<file path="config.mk">
export PLATFORM = ihp-sg13g2
export DESIGN_NAME = pc_sequencer
export DESIGN_NICKNAME = d
export VERILOG_FILES = /design/src/rtl/pc_sequencer.sv
export SDC_FILE = /design/constraint.sdc
export NUM_CORES = 1
export LEC_CHECK = 0
export ABC_AREA = 0
export BUFFER_PORTS_ARGS = -buffer_cell sg13g2_buf_1
export CORE_MARGIN = 20
export CORE_UTILIZATION = 43
export DETAILED_ROUTE_END_ITERATION = 8
export PLACE_DENSITY = 0.78
export RECOVER_POWER = 50
export SETUP_SLACK_MARGIN = 0.05
export SYNTH_ARGS = -nofsm -noshare
export SYNTH_HDL_FRONTEND = slang
export SYNTH_SLANG_ARGS = --single-unit
export TNS_END_PERCENT = 50
</file>
<file path="constraint.sdc">
create_clock -name clk -period 1 [get_ports clk]
set_input_delay 0.1 -clock clk [delete_from_list [all_inputs] [get_ports clk]]
set_output_delay 0.1 -clock clk [all_outputs]
set_load 0.005 [all_outputs]
</file>
<file path="src/rtl/pc_sequencer.sv">
// Fetch/execute sequencer driving the Hack PC control pins from ROM handshake and ALU flags.
// Optional HALT_DETECT_EN adds a sticky halted output for the "@L; 0;JMP" end loop.
module pc_sequencer #(
  parameter int WIDTH    = 16,
  parameter int MAX_WAIT = 15
) (
  input  logic             clk,
  input  logic             reset,
  input  logic             run,
  input  logic [WIDTH-1:0] instr,
  input  logic             rom_ready,
  input  logic [WIDTH-1:0] a_reg,
  input  logic             zr,
  input  logic             ng,
  input  logic [WIDTH-1:0] pc_cur,
  output logic             rom_req,
  output logic [WIDTH-1:0] instr_reg,
  output logic             exec_en,
  output logic             pc_reset,
  output logic             pc_load,
  output logic             pc_inc,
  output logic [WIDTH-1:0] pc_in,
  output logic             timeout,
`ifdef HALT_DETECT_EN
  output logic             halted,
`endif
  output logic [1:0]       state
);

  // state   | meaning
  // IDLE    | waiting for run, no strobes
  // FETCH   | rom_req high, waiting for rom_ready (bounded by MAX_WAIT)
  // EXECUTE | one-cycle commit, exactly one of pc_load/pc_inc
  // ERROR   | ROM timeout, held until reset

  localparam int CW = $clog2(MAX_WAIT + 1);

  typedef enum logic [1:0] {
    IDLE    = 2'd0,
    FETCH   = 2'd1,
    EXECUTE = 2'd2,
    ERROR   = 2'd3
  } state_t;

  state_t           state_q, state_d;
  logic [CW-1:0]    wait_cnt, wait_d;
  logic [WIDTH-1:0] instr_d;
  logic             timeout_d;
  logic             jump;
  logic             halt_hit;
  logic             halted_q;
  logic             halted_d;

  wire              c_bit = instr_reg[WIDTH-1];
  wire [2:0]        j     = instr_reg[2:0];

  assign jump = c_bit & ((j[2] & ng) | (j[1] & zr) | (j[0] & ~ng & ~zr));

`ifdef HALT_DETECT_EN
  assign halt_hit = (state_q == EXECUTE) & c_bit & (j == 3'b111) &
                    (a_reg == (pc_cur - WIDTH'(1)));
  assign halted   = halted_q;
`else
  logic unused_pc;
  assign unused_pc = ^pc_cur;
  assign halt_hit  = 1'b0;
`endif

  always_ff @(posedge clk) begin
    if (reset) begin
      state_q   <= IDLE;
      instr_reg <= '0;
      wait_cnt  <= '0;
      timeout   <= 1'b0;
      halted_q  <= 1'b0;
    end else begin
      state_q   <= state_d;
      instr_reg <= instr_d;
      wait_cnt  <= wait_d;
      timeout   <= timeout_d;
      halted_q  <= halted_d;
    end
  end

  always_comb begin
    state_d   = state_q;
    instr_d   = instr_reg;
    wait_d    = wait_cnt;
    timeout_d = timeout;
    halted_d  = halted_q;
    case (state_q)
      IDLE: begin
        if (run && !halted_q) begin
          state_d = FETCH;
          wait_d  = '0;
        end
      end
      FETCH: begin
        if (rom_ready) begin
          instr_d = instr;
          state_d = EXECUTE;
        end else if (!run) begin
          state_d = IDLE;
        end else if (wait_cnt == CW'(MAX_WAIT)) begin
          state_d   = ERROR;
          timeout_d = 1'b1;
        end else begin
          wait_d = wait_cnt + CW'(1);
        end
      end
      EXECUTE: begin
        // A halt still takes the jump this cycle; only the next fetch is suppressed.
        if (halt_hit) begin
          halted_d = 1'b1;
          state_d  = IDLE;
        end else if (run) begin
          state_d = FETCH;
          wait_d  = '0;
        end else begin
          state_d = IDLE;
        end
      end
      default: state_d = ERROR;
    endcase
  end

  always_comb begin
    rom_req  = 1'b0;
    exec_en  = 1'b0;
    pc_load  = 1'b0;
    pc_inc   = 1'b0;
    pc_reset = reset;
    pc_in    = a_reg;
    if (!reset) begin
      case (state_q)
        FETCH:   rom_req = 1'b1;
        EXECUTE: begin
          exec_en = 1'b1;
          pc_load = jump;
          pc_inc  = ~jump;
        end
        default: ;
      endcase
    end
  end

  assign state = state_q;

endmodule

</file>
==> results of run 1 <==
[critical path: cells and delay by family, from the launching register on]
kind / cells / cell delay (ps)
flip-flops: 1 / 190
AND/OR/NAND/NOR: 3 / 230
AO/OA/AOI/OAI: 1 / 110
buffers and inverters: 1 / 110
[power by group through the flow]
stage	logic, mW	clock network, mW	registers, mW
2_1_floorplan	0.0899	0	1.30
3_3_place_gp	0.120	0	1.30
3_5_place_dp	0.123	0	1.30
4_1_cts	0.125	0.398	1.28
5_1_grt	0.144	0.425	1.28
6_report	0.127	0.381	1.28
[how the worst max path moves through the flow]
stage	slack, ps	cells after the start	to	from
4_1_cts	40	5	pc_load	instr_reg[0]$_SDFFE_PP0P_
5_1_grt	-50	5	pc_load	instr_reg[0]$_SDFFE_PP0P_
3_3_place_gp	120	5	instr_reg[9]$_SDFFE_PP0P_	state[0]$_SDFFE_PP0P_
2_1_floorplan	110	6	instr_reg[15]$_SDFFE_PP0P_	state[0]$_SDFFE_PP0P_
6_report	60	5	pc_load	instr_reg[0]$_SDFFE_PP0P_
3_5_place_dp	90	5	instr_reg[10]$_SDFFE_PP0P_	state[0]$_SDFFE_PP0P_
[stage by stage]
| step | cells | hold slack [ps] | setup WS, ps | power [mW] |
|---|---|---|---|---|
| 2_1_floorplan | 163 | 199.2 | 108.3 | 1.388 |
| 3_3_place_gp | 196 | 200.0 | 119.2 | 1.417 |
| 3_5_place_dp | 196 | 200.0 | 88.96 | 1.420 |
| 4_1_cts | 203 | 61.36 | 41.36 | 1.805 |
| 5_1_grt | 203 | 55.64 | -49.82 | 1.852 |
| 6_report | 203 | 71.40 | 63.45 | 1.790 |
[routing by layer]
metal | track usage (%) | part of all wire [%] | vias up
Metal3 | 8.078 | 47 | 12
Metal5 | 0 | 0 | -
Metal4 | 0.2321 | 1.4 | 0
Metal2 | 12.50 | 51 | 415
Metal1 | - | - | 570
[cells by family (layout without fill, tap and decap cells)]
kind of cell	after synthesis	after routing	synth area share, %
AO/OA/AOI/OAI	24	24	12.20
buffers and inverters	26	66	11.16
flip-flops	23	23	49.84
other	1	23	0.3210
AND/OR/NAND/NOR	67	67	26.49
[layout make-up]
| cell class | instances | area [um^2] |
|---|---|---|
| clock inverter | 1 | 5.443 |
| inverter | 3 | 16.33 |
| sequential | 23 | 1130 |
| multi-input combinational | 91 | 890.9 |
| timing repair buffer | 57 | 433.6 |
| tie | 23 | 166.9 |
| clock buffer | 5 | 72.58 |
| fill | 299 | 2183 |
[cell usage in the layout (no fill, tap or decap), drive strengths merged]
| master | count |
|---|---|
| nor2b | 3 |
| nand2 | 38 |
| buf | 62 |
| nand2b | 3 |
| nand3 | 4 |
| inv | 4 |
| nor2 | 3 |
| a22oi | 2 |
| tiehi | 23 |
| nand3b | 1 |
| or3 | 1 |
| and4 | 1 |
| nor4 | 1 |
| dfrbpq | 23 |
| a21oi | 19 |
| nor3 | 3 |
| nand4 | 4 |
| and2 | 5 |
| o21ai | 3 |
[what timing repair did]
item                       in CTS  in global routing
resized for setup               6                  4
pin swaps                       2                  2
setup buffers                   1                  0
setup endpoints to repair       2                 15
==> impl_metrics.ini, run 1 <==
[status]
status = complete, no violations

[yosys]
synth_common_cells = nand2_1 (27), dfrbpq_1 (23), buf_1 (19)
synth_cell_type_count = 25
ys_ff_latch = 23
synthFlopType = dfrbpq_1
synth_top_cell_by_area = dfrbpq_1
synth.most_common_cell = nand2_1
syn_inst = 141
ys.warnings.count = 1
yosysSeqAreaShare_pct = 49.84
synth.avg_cell_area_um2 = 16.03
synth_area_mm2 = 0.002261
synth.area.top_cells = dfrbpq_1 (50%), nand2_1 (8.7%), a21oi_2 (6.4%)
yosysTopAreaCellShare_pct = 49.84

[sta]
worst_pin_slew_ps = 214.7
fmax_mhz = 1068
slew_headroom_pct = 91.44
drv_fanout = 0
finalSetupViolCount = 0
drv_slew = 0
hold_viol_final = 0
finalCritPeriodShare_pct = 93.66
tns_ps = 0
skew_ps = 1.243
rsz0062_at_grt = yes
min_period_ps = 936.6

[pwr]
internal-power_mw = 1.511
p_per_area_mw_per_mm2 = 659.1
combPwrFrac_pct = 7.1
ir_worst_vdd_mv = 8.029
p_leak_nw = 142.2
seq_power_share_pct = 71.6
power.switching_mw = 0.2792
sw_frac_of_total_pct = 15.59
power.share.clock_pct = 21.3

[clock_network]
path_clk_slew_ps = 40
cts_made_buffers = 5
h-tree-depth = 2
clk_latency_ps = 190
clk_path_buf_depth = 2
clock-sinks = 23
postCtsHoldBufs = 0
clock-root-buffer = buf_4
cts_tree = done

[setup_path]
crit_fanout = 2
reg2reg_to = instr_reg[15]$_SDFFE_PP0P_
required_ps = 900
cpMaxStageDelayCell = dfrbpq_2
arrival_ps = 840
reg2reg_from = state[0]$_SDFFE_PP0P_
crit_chain = nand2b_1, o21ai_1, nand2_2, nor4_2, buf_2
cp-end-kind = primary output
start_kind = flop
reg2regPathDepth = 5
slowest_delay_ps = 190
path_class = flop to primary output
r2r_slack_ps = 130

[route]
vias = 997
wl_metal3_mm = 2.046
drt_pass1_iterations = 3
routedWlPerCell_um = 21.30
avgViaCountPerCell = 4.911
wl_mm = 4.323
antenna_left = 0
metal4_length_um = 61
drtIter0Drc = 40
wl_metal2_mm = 2.216
drc = 0

[global_routing]
first_global_vias = 1093
grt_overflow = 0
grt_first_pass_wirelength_mm = 6.832
grt_antenna_before_repair = 0
grt_max_degree = 9
grt.total_usage_pct = 5.053

[placement]
io_buffer_count = 45
place.gp.congestion = 0.5359
placed_area_mm2 = 0.002595
dp_hpwl_mm = 3.552

[floorplanning]
die_h_um = 112.5
die_area_mm2 = 0.01266
rows = 18
core-area_mm2 = 0.004899
n_tap_cell = 0
die_w_um = 112.5
boundaryPins = 94
start_util_pct = 46.15

[final_layout]
syn2layout_area_growth_pct = 20.14
final_area_mm2 = 0.002716
largest_register_ffs = 16
finish.utilization_pct = 55.44
antenna_cells = 0
fin_nets = 258
drive_gt1_share_pct = 18.23

[run]
cap_violations = 0

[min_path]
min-delay-start = instr[2]
min_to = instr_reg[2]$_SDFFE_PP0P_
hold_path_class = primary input to flop
min_path_cells = 3
No activity file was read; power rests on OpenSTA's default activity.
==> inputs of run 2 (changes only) <==
Settings changed: PLACE_DENSITY 0.78 to 0.8.
==> impl_metrics.ini, run 2 (same netlist as run 1, synthesis figures left out) <==
[status]
status = complete, no violations

[pwr]
p_per_area_mw_per_mm2 = 648.1
total_power_mw = 1.784
p_leak_nw = 143.1
ir_worst_vdd_mv = 6.779

[setup_path]
path_class = flop to primary output
start_kind = flop
critPathLaunch = instr_reg[0]$_SDFFE_PP0P_
cp-endpoint = pc_load
reg2reg_from = state[0]$_SDFFE_PP0P_
r2r_slack_ps = 100
slowest_delay_ps = 190
required_ps = 900
reg2reg_to = instr_reg[3]$_SDFFE_PP0P_
arrival_ps = 840
reg2regPathDepth = 5
crit_fanout = 3
crit_chain = nand2b_1, o21ai_1, nand2_2, nor4_2, buf_2
cp-end-kind = primary output
cpMaxStageDelayCell = dfrbpq_2

[route]
wl_mm = 4.266
wl_metal3_mm = 2.082
drtIter0Drc = 31
wl_metal2_mm = 2.134
antenna_left = 0
avgViaCountPerCell = 4.966
drc = 0
drt_pass1_iterations = 4
vias = 1018
metal4_length_um = 49
routedWlPerCell_um = 20.81

[clock_network]
postCtsHoldBufs = 0
cts_tree = done
clk_latency_ps = 190
clk_path_buf_depth = 2
path_clk_slew_ps = 40
h-tree-depth = 2
clock-sinks = 23
cts_made_buffers = 5
clock-root-buffer = buf_4

[final_layout]
final_cell_mix = buf_1 (54), nand2_1 (26), tiehi (23), dfrbpq_1 (22), nand2_2 (12)
final_common_cell = buf_1
drive_gt1_share_pct = 18.54
finish.utilization_pct = 56.19
fin_cells = 205
fillerInstances = 290
antenna_cells = 0
fin_nets = 260
largest_register_ffs = 16
syn2layout_area_growth_pct = 21.75

[min_path]
hold_path_class = primary input to flop
min-delay-start = instr[5]

[global_routing]
grt_first_pass_wirelength_mm = 6.746
first_global_vias = 1098
grt_max_degree = 9
grt_overflow = 0
grt_antenna_before_repair = 0
grt.total_usage_pct = 4.995

[floorplanning]
rows = 18
start_util_pct = 46.15
die_h_um = 112.5
core-area_mm2 = 0.004899
boundaryPins = 94
die_w_um = 112.5
die_area_mm2 = 0.01266
n_tap_cell = 0

[placement]
io_buffer_count = 45
pre_cts_ws_ps = 49.73
place.gp.congestion = 0.5638
placed_cells = 196
dp_hpwl_mm = 3.552

[sta]
rsz0062_at_grt = yes
finalSetupViolCount = 0
hold_viol_final = 0
worst_slack_ps = 64.40
fmax_mhz = 1069
drv_slew = 0
drv_fanout = 0
worst_pin_slew_ps = 183.5
min_period_ps = 935.6
finalCritPeriodShare_pct = 93.56
tns_ps = 0
slew_headroom_pct = 92.68
skew_ps = 1.723

[run]
cap_violations = 0
## run 2: worst min-delay path by stage
stage / end / slack [ps] / depth (start not counted)
floorplan: instr_reg[0]$_SDFFE_PP0P_ / 200 / 2
global placement: pc_in[14] / 200 / 0
detailed placement: pc_in[14] / 200 / 0
CTS: instr_reg[5]$_SDFFE_PP0P_ / 70 / 3
global route: instr_reg[7]$_SDFFE_PP0P_ / 60 / 3
finish: instr_reg[5]$_SDFFE_PP0P_ / 80 / 3
## run 2: through the flow
step           hold WS [ps]  instance area, um^2
5_1_grt               59.13                 2752
4_1_cts               67.06                 2707
2_1_floorplan         199.2                 2420
3_3_place_gp          200.0                 2602
3_5_place_dp          200.0                 2602
6_report              75.47                 2752
## run 2: worst max-delay path: cells and delay by family (launching register included)
family,cells,cell delay (ps)
compound gates,1,110
flops,1,190
simple gates,3,240
buf+inv,1,110
## run 2: final cells by class
class | count | area [um^2] | share of cell area, %
clock inverters | 1 | 5.443 | 0.1978
repair buffers | 59 | 462.7 | 16.81
multi-input cells | 91 | 898.1 | 32.63
clock buffers | 5 | 72.58 | 2.637
tie cells | 23 | 166.9 | 6.065
inverters | 3 | 18.14 | 0.6592
flip-flops and latches | 23 | 1129 | 41.00
## run 2: where the power goes
part,switching (mW),internal [mW]
logic,0.0781,0.0529
clock network,0.184,0.187
registers,0.00902,1.27
## run 2: timing repair
item                                    4_1_cts  5_1_grt
resized for setup                             6        4
pin swaps                                     2        2
endpoints found under the setup margin        9       17
setup buffers                                 0        3
## run 2: per-layer routing
metal   share of wire (%)  global-route usage (%)  vias up
Metal1                  -                       -      573
Metal5                  0                       0        -
Metal4                1.1                  0.1547        0
Metal3                 49                   8.021       12
Metal2                 50                   12.38      433
==> inputs of run 3 (changes only) <==
Settings changed: CORE_UTILIZATION 43 to 39, PLACE_DENSITY 0.8 to 0.77.
Clock period 1 ns to 0.86 ns, I/O delays scaled along.
==> impl_metrics.ini, run 3 (same netlist as run 1, synthesis figures left out) <==
[min_path]
hold_path_class = primary input to flop

[setup_path]
required_ps = 770
crit_chain = nand2b_1, o21ai_1, nand2_2, nor4_2, buf_1
path_buf_inv = 1
crit_fanout = 2
arrival_ps = 850
r2r_slack_ps = -60
path_class = flop to primary output
cp-end-kind = primary output
cpMaxStageDelayCell = dfrbpq_1
start_kind = flop
cp_top_family = simple AND/OR/NAND/NOR gates
slowest_delay_ps = 180

[global_routing]
grt_first_pass_wirelength_mm = 7.178
grt.total_usage_pct = 4.926
first_global_vias = 1089
grt_max_degree = 9
grt_overflow = 0
grt_antenna_before_repair = 0

[route]
antenna_left = 0
wl_mm = 4.948
highest_layer = Metal4
vias = 1085
metal4_length_um = 25
wl_metal3_mm = 2.224
routedWlPerCell_um = 22.29
avgViaCountPerCell = 4.887
drt_pass1_iterations = 4
wl_metal2_mm = 2.698
drtIter0Drc = 70
drc = 0

[pwr]
internal-power_mw = 1.811
seq_power_share_pct = 68.8
power.switching_mw = 0.3566
combPwrFrac_pct = 8.7
total_power_mw = 2.168
power.share.clock_pct = 22.5
ir_worst_vdd_mv = 8.467
sw_frac_of_total_pct = 16.45
p_leak_nw = 165.3
p_per_area_mw_per_mm2 = 716.5

[status]
violations = negative setup slack
status = finished, violations left

[final_layout]
final_cell_mix = buf_1 (64), nand2_2 (23), tiehi (23), dfrbpq_1 (19), nand2_1 (15)
final_area_mm2 = 0.003026
finish.utilization_pct = 55.56
fin_cells = 222
antenna_cells = 0
fin_nets = 275
final_common_cell = buf_1
syn2layout_area_growth_pct = 33.87
drive_gt1_share_pct = 28.38
largest_register_ffs = 16

[sta]
worst_slack_ps = -77.47
slew_headroom_pct = 92.67
min_period_ps = 937.5
skew_ps = 5.312
rsz0062_at_grt = yes
hold_viol_final = 0
drv_slew = 0
fmax_mhz = 1067
drv_fanout = 0
worst_pin_slew_ps = 183.8
finalSetupViolCount = 19
finalCritPeriodShare_pct = 109.0

[floorplanning]
rows = 19
die_h_um = 116.1
boundaryPins = 94
start_util_pct = 41.51
n_tap_cell = 0
core-area_mm2 = 0.005447
die_w_um = 116.1
die_area_mm2 = 0.01349

[clock_network]
path_clk_slew_ps = 50
clock-sinks = 23
cts_made_buffers = 5
cts_tree = done
clock-root-buffer = buf_4
clk_latency_ps = 190
clk_path_buf_depth = 2
h-tree-depth = 2

[placement]
placed_area_mm2 = 0.002687
placed_cells = 202
io_buffer_count = 45
place.gp.congestion = 0.5458
pre_cts_ws_ps = -13.91
dp_hpwl_mm = 4.032

[run]
cap_violations = 0
==> run 3: changes by cell type in the layout (fill, tap and decap cells not counted), moves of 2 or more <==
cell,delta
a21oi_1,-2
a21oi_2,+2
buf_1,+10
buf_2,+4
buf_4,-2
buf_8,+5
dfrbpq_1,-3
dfrbpq_2,+3
nand2_1,-11
nand2_2,+11
==> run 3: power by group through the flow <==
| stage | Clock [mW] | Sequential [mW] | Combinational (mW) |
|---|---|---|---|
| after global routing | 0.535 | 1.49 | 0.209 |
| after CTS | 0.499 | 1.49 | 0.165 |
| final | 0.487 | 1.49 | 0.189 |
| after global placement | 0 | 1.51 | 0.154 |
| after floorplan | 0 | 1.51 | 0.104 |
| after detailed placement | 0 | 1.51 | 0.156 |
==> run 3: metal layers <==
metal | up-vias | global-route usage (%)
Metal1 | 608 | -
Metal2 | 469 | 12.33
Metal3 | 8 | 7.917
Metal4 | 0 | 0
Metal5 | - | 0
==> run 3: worst reg2reg max path, delay by kind of cell, from the launching register on <==
kind | cells | stage delay (ps)
AOI/OAI and AO/OA | 1 | 60
buffers and inverters | 3 | 270
DFF | 1 | 200
and+or+nand+nor | 3 | 270
==> run 3: worst paths after layout <==
path | from | endpoint | cells past startpoint
worst max-delay path | instr_reg[0]$_SDFFE_PP0P_ | pc_load | 5
worst min-delay path | instr[3] | instr_reg[3]$_SDFFE_PP0P_ | 3
worst max register to register | state[0]$_SDFFE_PP0P_ | instr_reg[3]$_SDFFE_PP0P_ | 7
worst min register to register | instr_reg[13]$_SDFFE_PP0P_ | instr_reg[13]$_SDFFE_PP0P_ | 2
==> run 3: what timing repair did <==
action	4_1_cts	5_1_grt
endpoints found under the setup margin	22	26
setup buffers	5	7
hold buffers	0	0
gates cloned	0	0
resized for setup	7	29
pin swaps	4	21
==> run 3: area by class of cell <==
type	instances	area [um^2]
Multi-Input combinational cell	91	958.0
Fill cell	315	2420
Timing Repair Buffer	74	645.9
Clock inverter	1	5.443
Tie cell	23	166.9
Clock buffer	7	87.09
Sequential cell	23	1134
Inverter	3	29.03
==> run 3: per-stage QoR <==
| step | hold WS (ps) | setup TNS, ps |
|---|---|---|
| after floorplan | 189.5 | 0 |
| after global placement | 172.0 | 0 |
| after detailed placement | 172.0 | -41.26 |
| after CTS | 52.66 | -197.9 |
| after global routing | 51.74 | -1395 |
| final | 62.14 | -802.0 |
